<file path="config.mk">
export PLATFORM = ihp-sg13g2
export DESIGN_NAME = mem_port_arbiter_flat
export DESIGN_NICKNAME = d
export VERILOG_FILES = /design/src/rtl/tsp16_mem_pkg.sv /design/src/rtl/mem_port_arbiter_if.sv /design/src/rtl/mem_arb_streak_counter.sv /design/src/rtl/mem_port_arbiter.sv /design/src/flat_wrapper.sv
export SDC_FILE = /design/constraint.sdc
export NUM_CORES = 1
export LEC_CHECK = 0
export BUFFER_PORTS_ARGS = -buffer_cell sg13g2_buf_4
export CORE_MARGIN = 24
export CORE_UTILIZATION = 42
export DETAILED_ROUTE_END_ITERATION = 12
export PLACE_DENSITY = 0.87
export SLEW_MARGIN = 20
export SYNTH_ARGS = -nofsm -noshare
export SYNTH_HDL_FRONTEND = slang
export SYNTH_SLANG_ARGS = --single-unit
export TNS_END_PERCENT = 30
</file>
<file path="constraint.sdc">
create_clock -name clk -period 2.54 [get_ports clk]
set_input_delay 0.508 -clock clk [delete_from_list [all_inputs] [get_ports clk]]
set_output_delay 0.508 -clock clk [all_outputs]
set_load 0.05 [all_outputs]
</file>
<file path="src/rtl/tsp16_mem_pkg.sv">
// Shared types and defaults for the TSP16 memory data-port arbiter.
//   owner_e     : which requester owns the outstanding Memory transaction
//   arb_state_e : arbiter FSM states
//   MEM_ADDR_W / MEM_DATA_W : default address/data widths of the data port
package tsp16_mem_pkg;

  localparam int unsigned MEM_ADDR_W = 16;
  localparam int unsigned MEM_DATA_W = 16;

  typedef enum logic [1:0] {
    OWN_NONE,
    OWN_FETCH,
    OWN_DATA
  } owner_e;

  typedef enum logic {
    ARB_IDLE,
    ARB_BUSY
  } arb_state_e;

endpackage

</file>
<file path="src/rtl/mem_port_arbiter_if.sv">
// Bundle of the requester handshakes and the Memory data port around the arbiter.
//   fetch_* : instruction-read requester (req/addr in, gnt/valid/rdata out)
//   data_*  : load/store requester (req/write/addr/wdata in, gnt/valid/rdata out)
//   mem_*   : issue strobe, write flag, address, write data out; read data in
// Modports: slave = arbiter view, master = environment (requesters + Memory) view.
interface mem_port_arbiter_if
  import tsp16_mem_pkg::*;
#(
  parameter int unsigned ADDR_W = MEM_ADDR_W,
  parameter int unsigned DATA_W = MEM_DATA_W
);

  logic              fetch_req;
  logic [ADDR_W-1:0] fetch_addr;
  logic              fetch_gnt;
  logic              fetch_valid;
  logic [DATA_W-1:0] fetch_rdata;

  logic              data_req;
  logic              data_write;
  logic [ADDR_W-1:0] data_addr;
  logic [DATA_W-1:0] data_wdata;
  logic              data_gnt;
  logic              data_valid;
  logic [DATA_W-1:0] data_rdata;

  logic              mem_en;
  logic              mem_write;
  logic [ADDR_W-1:0] mem_addr;
  logic [DATA_W-1:0] mem_wdata;
  logic [DATA_W-1:0] mem_rdata;

  modport slave (
    input  fetch_req, fetch_addr,
    output fetch_gnt, fetch_valid, fetch_rdata,
    input  data_req, data_write, data_addr, data_wdata,
    output data_gnt, data_valid, data_rdata,
    output mem_en, mem_write, mem_addr, mem_wdata,
    input  mem_rdata
  );

  modport master (
    output fetch_req, fetch_addr,
    input  fetch_gnt, fetch_valid, fetch_rdata,
    output data_req, data_write, data_addr, data_wdata,
    input  data_gnt, data_valid, data_rdata,
    input  mem_en, mem_write, mem_addr, mem_wdata,
    output mem_rdata
  );

endinterface

</file>
<file path="src/rtl/mem_arb_streak_counter.sv">
// Fairness counter for the data-port arbiter: counts consecutive data grants
// made while fetch is waiting, saturating at MAX_DATA_STREAK.
//   clk, reset  : clock, synchronous active-high reset
//   data_gnt    : a data transaction was issued this cycle
//   fetch_gnt   : a fetch transaction was issued this cycle
//   fetch_req   : fetch is requesting this cycle
//   force_fetch : streak has reached MAX_DATA_STREAK, fetch must win next issue
module mem_arb_streak_counter #(
  parameter int unsigned MAX_DATA_STREAK = 4
) (
  input  logic clk,
  input  logic reset,
  input  logic data_gnt,
  input  logic fetch_gnt,
  input  logic fetch_req,
  output logic force_fetch
);

  localparam logic [3:0] StreakMax = 4'(MAX_DATA_STREAK);

  logic [3:0] streak_q, streak_d;

  always_comb begin
    streak_d = streak_q;
    // Fetch being served, or not waiting at all, ends any streak.
    if (fetch_gnt || !fetch_req) begin
      streak_d = '0;
    end else if (data_gnt && (streak_q != StreakMax)) begin
      streak_d = streak_q + 4'd1;
    end
  end

  always_ff @(posedge clk) begin
    if (reset) begin
      streak_q <= '0;
    end else begin
      streak_q <= streak_d;
    end
  end

  assign force_fetch = (streak_q == StreakMax);

endmodule

</file>
<file path="src/rtl/mem_port_arbiter.sv">
// Shares the single-ported Memory data port between the fetch stage (instruction
// reads) and the memory stage (loads/stores). One transaction is outstanding at a
// time; its response is routed back to the owner MEM_LATENCY cycles after issue.
//   clk, reset : clock, synchronous active-high reset
//   bus        : requester handshakes and Memory port (widths set by the interface)
// Parameters:
//   MEM_LATENCY     : issue-to-read-data cycles, 1..7
//   MAX_DATA_STREAK : data grants allowed in a row while fetch waits, 1..15
// Grants and mem_* are combinational from the requests so a transaction can be
// issued in the same cycle the previous one completes.
module mem_port_arbiter
  import tsp16_mem_pkg::*;
#(
  parameter int unsigned MEM_LATENCY     = 1,
  parameter int unsigned MAX_DATA_STREAK = 4
) (
  input logic               clk,
  input logic               reset,
  mem_port_arbiter_if.slave bus
);

  localparam logic [2:0] CntLoad = 3'(MEM_LATENCY - 1);

  arb_state_e state_q;
  owner_e     owner_q;
  logic       write_q;
  logic [2:0] cnt_q;

  logic completing;
  logic issue_ok;
  logic force_fetch;
  logic pick_fetch;
  logic pick_data;

  // The outstanding transaction finishes when the down-counter has run out.
  assign completing = !reset && (state_q == ARB_BUSY) && (cnt_q == 3'd0);
  assign issue_ok   = !reset && ((state_q == ARB_IDLE) || completing);

  // Data has priority unless fetch has been passed over too many times.
  assign pick_fetch = issue_ok && bus.fetch_req && (force_fetch || !bus.data_req);
  assign pick_data  = issue_ok && bus.data_req && !pick_fetch;

  mem_arb_streak_counter #(
    .MAX_DATA_STREAK(MAX_DATA_STREAK)
  ) u_streak (
    .clk        (clk),
    .reset      (reset),
    .data_gnt   (pick_data),
    .fetch_gnt  (pick_fetch),
    .fetch_req  (bus.fetch_req),
    .force_fetch(force_fetch)
  );

  assign bus.fetch_gnt = pick_fetch;
  assign bus.data_gnt  = pick_data;
  assign bus.mem_en    = pick_fetch | pick_data;
  assign bus.mem_write = pick_data & bus.data_write;
  assign bus.mem_addr  = pick_data  ? bus.data_addr  :
                         pick_fetch ? bus.fetch_addr : '0;
  assign bus.mem_wdata = pick_data ? bus.data_wdata : '0;

  assign bus.fetch_valid = completing && (owner_q == OWN_FETCH);
  assign bus.data_valid  = completing && (owner_q == OWN_DATA);
  assign bus.fetch_rdata = bus.fetch_valid ? bus.mem_rdata : '0;
  assign bus.data_rdata  = (bus.data_valid && !write_q) ? bus.mem_rdata : '0;

  always_ff @(posedge clk) begin
    if (reset) begin
      state_q <= ARB_IDLE;
      owner_q <= OWN_NONE;
      write_q <= 1'b0;
      cnt_q   <= 3'd0;
    end else if (pick_fetch || pick_data) begin
      state_q <= ARB_BUSY;
      owner_q <= pick_fetch ? OWN_FETCH : OWN_DATA;
      write_q <= pick_data & bus.data_write;
      cnt_q   <= CntLoad;
    end else if (completing) begin
      state_q <= ARB_IDLE;
      owner_q <= OWN_NONE;
      write_q <= 1'b0;
    end else if (state_q == ARB_BUSY) begin
      cnt_q <= cnt_q - 3'd1;
    end
  end

  a_one_gnt : assert property (@(posedge clk) disable iff (reset)
    !(bus.fetch_gnt && bus.data_gnt));
  a_en_gnt : assert property (@(posedge clk) disable iff (reset)
    bus.mem_en == (bus.fetch_gnt || bus.data_gnt));
  a_one_valid : assert property (@(posedge clk) disable iff (reset)
    !(bus.fetch_valid && bus.data_valid));

endmodule

</file>
<file path="src/flat_wrapper.sv">
// flat-port wrapper written by rule: the top's interface ports become plain ports
module mem_port_arbiter_flat import tsp16_mem_pkg::*;
#(
  parameter int unsigned MEM_LATENCY     = 1,
  parameter int unsigned MAX_DATA_STREAK = 4
)
  (clk, reset, bus_fetch_req, bus_fetch_addr, bus_fetch_gnt, bus_fetch_valid, bus_fetch_rdata, bus_data_req, bus_data_write, bus_data_addr, bus_data_wdata, bus_data_gnt, bus_data_valid, bus_data_rdata, bus_mem_en, bus_mem_write, bus_mem_addr, bus_mem_wdata, bus_mem_rdata);
  mem_port_arbiter_if #(.ADDR_W(16), .DATA_W(16)) bus_i ();
  input logic clk;
  input logic reset;
  input wire logic [$bits(bus_i.fetch_req)-1:0] bus_fetch_req;
  input wire logic [$bits(bus_i.fetch_addr)-1:0] bus_fetch_addr;
  output wire logic [$bits(bus_i.fetch_gnt)-1:0] bus_fetch_gnt;
  output wire logic [$bits(bus_i.fetch_valid)-1:0] bus_fetch_valid;
  output wire logic [$bits(bus_i.fetch_rdata)-1:0] bus_fetch_rdata;
  input wire logic [$bits(bus_i.data_req)-1:0] bus_data_req;
  input wire logic [$bits(bus_i.data_write)-1:0] bus_data_write;
  input wire logic [$bits(bus_i.data_addr)-1:0] bus_data_addr;
  input wire logic [$bits(bus_i.data_wdata)-1:0] bus_data_wdata;
  output wire logic [$bits(bus_i.data_gnt)-1:0] bus_data_gnt;
  output wire logic [$bits(bus_i.data_valid)-1:0] bus_data_valid;
  output wire logic [$bits(bus_i.data_rdata)-1:0] bus_data_rdata;
  output wire logic [$bits(bus_i.mem_en)-1:0] bus_mem_en;
  output wire logic [$bits(bus_i.mem_write)-1:0] bus_mem_write;
  output wire logic [$bits(bus_i.mem_addr)-1:0] bus_mem_addr;
  output wire logic [$bits(bus_i.mem_wdata)-1:0] bus_mem_wdata;
  input wire logic [$bits(bus_i.mem_rdata)-1:0] bus_mem_rdata;
  assign bus_i.fetch_req = bus_fetch_req;
  assign bus_i.fetch_addr = bus_fetch_addr;
  assign bus_fetch_gnt = bus_i.fetch_gnt;
  assign bus_fetch_valid = bus_i.fetch_valid;
  assign bus_fetch_rdata = bus_i.fetch_rdata;
  assign bus_i.data_req = bus_data_req;
  assign bus_i.data_write = bus_data_write;
  assign bus_i.data_addr = bus_data_addr;
  assign bus_i.data_wdata = bus_data_wdata;
  assign bus_data_gnt = bus_i.data_gnt;
  assign bus_data_valid = bus_i.data_valid;
  assign bus_data_rdata = bus_i.data_rdata;
  assign bus_mem_en = bus_i.mem_en;
  assign bus_mem_write = bus_i.mem_write;
  assign bus_mem_addr = bus_i.mem_addr;
  assign bus_mem_wdata = bus_i.mem_wdata;
  assign bus_i.mem_rdata = bus_mem_rdata;
  mem_port_arbiter #(.MEM_LATENCY(MEM_LATENCY), .MAX_DATA_STREAK(MAX_DATA_STREAK)) u_core (.clk(clk), .reset(reset), .bus(bus_i));
endmodule
</file>
* Word level (Yosys, flattened, before mapping)
Cells that the tools add are included.
** Word-level totals
- Register bits :: 11
- Input port bits :: 69
- Output and inout port bits :: 70
- Logic and storage cells :: 51
** Operators by class
- $add $sub $neg :: 2
- Equal/unequal tests :: 4
- Muxes and demuxes :: 11
- Bitwise operators :: 4
- Reduce and logical (&&, ||, !) cells :: 25
** Operator list (number)
- two-way mux 16 bit :: 5
- logical AND 1 bit :: 11
- two-way mux 2 bit :: 3
- logical NOT 1 bit :: 5
- adder 4 x 1 -> 4 bit (second input constant) :: 1
- == test 4 x 3 -> 1 bit (second input constant) :: 1
- logical OR 1 bit :: 4
- != test 4 x 3 -> 1 bit (second input constant) :: 1
- OR reduction 2 bit :: 2
- logical NOT 3 bit :: 1
- two-way mux 1 bit :: 3
- subtractor 3 x 1 -> 3 bit (second input constant) :: 1
- == test 2 x 1 -> 1 bit (second input constant) :: 1
- == test 2 bit (second input constant) :: 1
- inverter 1 bit :: 2
- AND reduction 2 bit :: 1
- nonzero test 2 bit :: 1
- AND 1 bit :: 1
- bitwise OR 1 bit :: 1

* Longest topological paths before layout
Gate-level depths: netlist of the first run.
- Depth after elaboration :: 11
- Mapped depth :: 6
- Gate-level depth less buffers :: 4

* Modules after synthesis
Synthesis of the first run repeated with hierarchy kept, for this count alone.
** Unflattened totals
- Cell total of the unflattened synthesis :: 179
- Area, all modules :: 2106.5 um^2
** By module, submodules not included
- mem_port_arbiter :: instances 1, cells each 159, area an instance 1736.3 um^2, seq. area each 342.9 um^2
- mem_arb_streak_counter :: instances 1, cells each 20, area an instance 370.1 um^2, seq. area each 196.0 um^2

* Worst setup path before layout of the first run
Ideal clock, no wire load.
- Kind :: in2out
- From :: input port reset
- To :: output port bus_fetch_rdata[10]
- Data arrival time :: 1.384 ns
- Data required time :: 2.032 ns
- Slack :: 0.648 ns
- Cell stages on the path :: 6
- Buffers on the path :: 2
- Path through :: nor2_1 -> nand3_1 -> buf_4 -> nor3_2 -> buf_2 -> and2_1
** Between the ends
- Cells in the longest elaborated chain, start to end :: 5
** Ends and longest elaborated chain
- from (decl) :: line flat_wrapper.sv:10 : input logic reset;
- logical NOT 1 bit :: line mem_port_arbiter.sv:36 : assign completing = !reset && (state_q == ARB_BUSY) && (cnt_q == 3'd0);
- logical AND 1 bit (2 in series) :: line mem_port_arbiter.sv:36
- logical AND 1 bit :: line mem_port_arbiter.sv:62 : assign bus.fetch_valid = completing && (owner_q == OWN_FETCH);
- via bus_fetch_valid :: line flat_wrapper.sv:14 : output wire logic [$bits(bus_i.fetch_valid)-1:0] bus_fetch_valid;
- two-way mux 16 bit :: line mem_port_arbiter.sv:64 : assign bus.fetch_rdata = bus.fetch_valid ? bus.mem_rdata : '0;
- to (decl) :: line flat_wrapper.sv:15 : output wire logic [$bits(bus_i.fetch_rdata)-1:0] bus_fetch_rdata;
The timed path passes the listed nets, and every way through them passes these cells.

* Worst setup path after layout of the first run
- From :: input port reset
- To :: output port bus_fetch_rdata[2]
** Between the ends
- Cells in the longest elaborated chain, start to end :: 5
** Ends and longest elaborated chain (line)
- logical NOT 1 bit :: mem_port_arbiter.sv:36
- logical AND 1 bit (2 in series) :: mem_port_arbiter.sv:36
- logical AND 1 bit :: mem_port_arbiter.sv:62
- two-way mux 16 bit :: mem_port_arbiter.sv:64
No other way between the ends.

==> results.json, run 1 <==
{
  "hp-class": "reg2reg",
  "yosys.cell_count.top_type": "and2_1",
  "n_antenna_cell": 0,
  "cts_tree": "built",
  "finalCritPeriodShare_pct": 83.8,
  "metal3_usage_pct": 14.4,
  "antenna_found_initial": 0,
  "relSlewSlack_pct": 85.6,
  "vias_per_cell": 5.26,
  "vias": 1813,
  "worst_pin_slew_ns": 0.362,
  "cts_buffer_depth": 2,
  "synth_area_sq_um": 2190,
  "start_kind": "input port",
  "drt_first_pass_iters": 4,
  "path_clk_slew_ns": 0.04,
  "cts_buffers": 3,
  "drv_fanout": 0,
  "ioPinCount": 139,
  "cp_common_cell": "buf_4",
  "fin_skew_ns": 0.00123,
  "cts_resized": 0,
  "metal4_usage_pct": 0,
  "grt_overflow": 0,
  "slowest_stage": "nand3_1",
  "ys_ff_latch": 11,
  "dp_hpwl_um": 8790,
  "clkLatencyLatePin_ns": 0.17,
  "finalHoldViolCount": 0,
  "yosysWarnings": 1,
  "die_area_sq_um": 14500,
  "drt-total-wl_um": 9680,
  "path_class": "in2out",
  "portBuffers": 138,
  "synthCells": 189,
  "top_usage_layer": "Metal2",
  "crit_buf_inv": 3,
  "synthFlopType": "dfrbpq_1",
  "die_w_um": 120,
  "drtAntennaViolNets": 0,
  "cts_setup_buffers": 0,
  "finalMaxSlewViolations": 0,
  "cp.arrival_ns": 1.62,
  "holdWs_ns": 0.315,
  "post_drt_wl_per_cell_um": 28.1,
  "dp.cells": 341,
  "drt-initial-drc-count": 95,
  "initial_core_util_pct": 44.7,
  "rsz0062_at_grt": "no",
  "die_height_um": 120,
  "globalRouteTotalUtil_pct": 9.03,
  "grt_pass1_wl_um": 14100,
  "synth_area_leaders": "dfrbpq_1 (25%), and2_1 (21%), nand3_1 (17%), a21oi_1 (9.1%), buf_2 (2.5%)",
  "drive_above_1_share_pct": 42.0,
  "first_global_vias": 1853,
  "nWellTaps": 0,
  "drc_errors": 0,
  "grt_max_degree": 9,
  "fillers": 200,
  "ff2ff_setup_slack_ns": 1.24,
  "final_nets": 415,
  "post_dp_cell_area_sq_um": 4250,
  "syn_area_per_cell_sq_um": 11.6,
  "yosysTopAreaCell": "dfrbpq_1",
  "post_cts_hold_buffer_count": 0,
  "status": "completed",
  "htree_levels": 1,
  "yosysTopAreaCellShare_pct": 24.6,
  "routabilityCongestion": 0.659,
  "power.leakage_nw": 84.7,
  "core_sq_um": 4900,
  "setup_tns_ns": 0,
  "ctsRootBufferMaster": "buf_4",
  "setup_violations": 0,
  "final_cells": 345,
  "cp.required_ns": 2.03,
  "cap_violations": 0,
  "area_growth_pct": 96.4,
  "slowest_delay_ns": 0.26,
  "cp_top_family": "simple AND/OR/NAND/NOR gates",
  "yosysSeqAreaShare_pct": 24.6,
  "fin_util_pct": 87.9,
  "design_area_sq_um": 4300,
  "period_needed_ns": 2.13,
  "crit_chain": "buf_4, nor2_1, nand3_1, nor3_2, buf_1, and2_1, buf_4",
  "synthDistinctLibCells": 28,
  "rows": 18,
  "critPathMaxFanout": 7,
  "max_freq_mhz": 470,
  "ir_drop_uv": 1510,
  "cts_sinks": 11,
  "p_per_area_nw_per_um2": 127,
  "gr-usage-metal2_pct": 22.7,
  "synthTopCellsByCount": "and2_1 (50), nand3_1 (41), a21oi_1 (22)",
  "worstSetupEndpointType": "output port"
}
[layout by cell type (no fill, tap or decap), types with 3 or more instances in the layout]
master | netlist | final
buf_4 | 2 | 141
and2_1 | 50 | 50
nand3_1 | 41 | 41
a21oi_1 | 22 | 22
buf_1 | 7 | 20
dfrbpq_1 | 11 | 11
tiehi | 1 | 11
inv_1 | 8 | 9
nor2_1 | 7 | 7
nand2_1 | 5 | 5
a21o_1 | 4 | 4
o21ai_1 | 3 | 3
nand4_1 | 3 | 3
[cells by family after synthesis]
| family | count (synthesis) | synth area share (%) |
|---|---|---|
| other cells | 1 | 0.331 |
| xor+xnor | 1 | 0.662 |
| compound gates | 33 | 15.0 |
| flops | 11 | 24.6 |
| buf+inv | 24 | 9.19 |
| simple gates | 119 | 50.3 |
[metal layers]
| layer | wire length (um) | part of all wire (%) |
|---|---|---|
| Metal5 | 0 | 0 |
| Metal4 | 138 | 1.4 |
| Metal2 | 5050 | 52 |
| Metal3 | 4490 | 46 |
[flip-flops by register name, indices dropped and copies added (netlist names)]
name / cells
u_core.owner_q: 2
u_core.write_q: 1
u_core.state_q: 1
u_core.cnt_q: 3
u_core.u_streak.streak_q: 4
[cell type report]
class / count / area (sq um) / area share (%)
clock inverter: 1 / 5.44 / 0.126
tie: 11 / 79.8 / 1.85
sequential: 11 / 539 / 12.5
inverter: 8 / 43.5 / 1.01
clock buffer: 3 / 43.5 / 1.01
multi-input combinational: 153 / 1440 / 33.6
timing repair buffer: 158 / 2150 / 49.9
[worst paths after layout]
check	start	endpoint	cells past startpoint
worst max-delay path	reset	bus_fetch_rdata[2]	7
worst min-delay path	u_core.write_q	u_core.write_q	2
worst max register to register	u_core.u_streak.streak_q[1]	u_core.owner_q[1]	5
worst min register to register	u_core.write_q	u_core.write_q	2
[stage by stage]
step | power (mW) | setup WS, ns
2_1_floorplan | 0.353 | 0.648
3_3_place_gp | 0.466 | 0.485
3_5_place_dp | 0.470 | 0.414
4_1_cts | 0.548 | 0.400
5_1_grt | 0.567 | 0.293
6_report | 0.546 | 0.412
[worst min-delay path: stages, from the launching register on]
cell	delay, ns
dfrbpq_1	0.19
nand3_1	0.05
nand2b_1	0.05
[report_power, final]
part           internal [mW]  switching, mW
clock                 0.0445         0.0342
sequential             0.239        0.00276
combinational          0.103          0.123
(Power assumes the default switching activity.)
==> run 2, diff against run 1 <==
--- a/config.mk
+++ b/config.mk
@@ -7,9 +7,9 @@
 export LEC_CHECK = 0
 export BUFFER_PORTS_ARGS = -buffer_cell sg13g2_buf_4
 export CORE_MARGIN = 24
-export CORE_UTILIZATION = 42
+export CORE_UTILIZATION = 39
 export DETAILED_ROUTE_END_ITERATION = 12
-export PLACE_DENSITY = 0.87
+export PLACE_DENSITY = 0.81
 export SLEW_MARGIN = 20
 export SYNTH_ARGS = -nofsm -noshare
 export SYNTH_HDL_FRONTEND = slang
==> constraint.sdc (replaced) <==
create_clock -name clk -period 2 [get_ports clk]
set_input_delay 0.4 -clock clk [delete_from_list [all_inputs] [get_ports clk]]
set_output_delay 0.4 -clock clk [all_outputs]
set_load 0.05 [all_outputs]
==> run 2 against run 1 <==
  * Cell count up 0.58%
  * Sequential share of layout area about the same
  * Critical path depth unchanged
  * Highest routed layer unchanged
==> results.json, run 2 (synthesis gave the netlist of run 1 again) <==
{
  "max_freq_mhz": 542,
  "drt-initial-drc-count": 85,
  "die_height_um": 123,
  "cts_resized": 0,
  "n_antenna_cell": 0,
  "worstSetupEndpointType": "output port",
  "final_common_cell": "buf_4",
  "cts_setup_buffers": 0,
  "design_area_sq_um": 4320,
  "area_growth_pct": 97.0,
  "finalCritPeriodShare_pct": 92.2,
  "layout_common_cells": "buf_4 (141), and2_1 (50), nand3_1 (41)",
  "ir_drop_uv": 3260,
  "drt_first_pass_iters": 4,
  "vias_per_cell": 5.20,
  "post_cts_hold_buffer_count": 0,
  "ff2ff_setup_slack_ns": 0.86,
  "routabilityCongestion": 0.635,
  "r2r_cells": 5,
  "post_dp_cell_area_sq_um": 4270,
  "holdWs_ns": 0.317,
  "slowest_stage": "dfrbpq_1",
  "grt_overflow": 0,
  "post_drt_wl_per_cell_um": 27.2,
  "cp.arrival_ns": 1.44,
  "fin_skew_ns": 0.00587,
  "dp_hpwl_um": 8550,
  "power.leakage_nw": 102,
  "first_global_vias": 1806,
  "setup_violations": 0,
  "cts_buffer_depth": 2,
  "clkLatencyLatePin_ns": 0.18,
  "slowest_delay_ns": 0.22,
  "portBuffers": 138,
  "largest_register_ffs": 4,
  "top_regs": "u_core.u_streak.streak_q: 4 flops, u_core.cnt_q: 3 flops, u_core.owner_q: 2 flops",
  "crit_buf_inv": 3,
  "drv_fanout": 0,
  "rows": 19,
  "r2r-end": "u_core.owner_q[0]",
  "nWellTaps": 0,
  "timing.rr.start": "u_core.state_q",
  "ctsRootBufferMaster": "buf_4",
  "htree_levels": 1,
  "total_power_mw": 0.701,
  "die_w_um": 123,
  "drc_errors": 0,
  "path_class": "reg2out",
  "drive_above_1_share_pct": 41.8,
  "crit_chain": "nor2b_1, a21o_1, buf_1, buf_1, nand3_1, a21oi_1, buf_4",
  "cp.required_ns": 1.60,
  "die_area_sq_um": 15100,
  "antenna_found_initial": 0,
  "hold_depth": 1,
  "grt_pass1_wl_um": 13800,
  "critPathMaxFanout": 7,
  "cap_violations": 0,
  "finalHoldViolCount": 0,
  "drtAntennaViolNets": 0,
  "status": "completed",
  "cts_buffers": 3,
  "rsz0062_at_grt": "no",
  "initial_core_util_pct": 40.8,
  "hp-class": "reg2reg",
  "start_kind": "flop",
  "cts_sinks": 11,
  "setup_tns_ns": 0,
  "min_to": "u_core.cnt_q[2]",
  "cp_top_family": "buffers and inverters",
  "drt-total-wl_um": 9420,
  "ioPinCount": 139,
  "cp_common_cell": "buf_1",
  "globalRouteTotalUtil_pct": 8.28,
  "hp-start": "u_core.cnt_q[2]",
  "worst_pin_slew_ns": 0.323,
  "grt_max_degree": 9,
  "period_needed_ns": 1.84,
  "core_sq_um": 5380,
  "cts_tree": "built",
  "final_nets": 417,
  "p_per_area_nw_per_um2": 162,
  "regMostFlops": "u_core.u_streak.streak_q",
  "path_clk_slew_ns": 0.05,
  "vias": 1806,
  "relSlewSlack_pct": 87.1,
  "finalMaxSlewViolations": 0
}
run 2: worst max-delay path by stage:
stage | start | to | slack [ns] | depth (start not counted)
global route | u_core.u_streak.streak_q[2] | bus_mem_addr[11] | 0.03 | 7
CTS | u_core.u_streak.streak_q[2] | bus_mem_addr[11] | 0.16 | 7
detailed placement | reset | bus_data_rdata[8] | 0.23 | 7
floorplan | reset | bus_fetch_rdata[10] | 0.32 | 6
finish | u_core.u_streak.streak_q[2] | bus_mem_addr[11] | 0.16 | 7
global placement | bus_data_req | bus_mem_wdata[10] | 0.27 | 7
run 2: metal layers:
metal / GRT usage (%) / vias to the layer above / wire [um]
Metal1: - / 956 / -
Metal3: 12.8 / 40 / 4090
Metal5: 0 / - / 0
Metal4: 0.0605 / 0 / 166
Metal2: 21.3 / 810 / 5170
run 2: power breakdown:
group | total, mW | internal [mW] | switching (mW)
logic | 0.285 | 0.132 | 0.154
clock network | 0.109 | 0.0568 | 0.0521
registers | 0.307 | 0.303 | 0.00384
run 2: area by class of cell:
type | count | area, sq um
inverters | 8 | 43.5
tie cells | 11 | 79.8
flip-flops and latches | 11 | 539
fillers | 288 | 1060
multi-input cells | 153 | 1440
clock inverters | 1 | 5.44
repair buffers | 160 | 2160
clock buffers | 3 | 43.5
run 2: per-stage QoR:
stage / std cells / setup slack, ns / utilization [%]
after global routing: 347 / 0.0349 / 80.3
final: 347 / 0.155 / 80.3
after global placement: 343 / 0.271 / 79.4
after floorplan: 199 / 0.324 / -
after CTS: 347 / 0.165 / 80.3
after detailed placement: 343 / 0.228 / 79.4
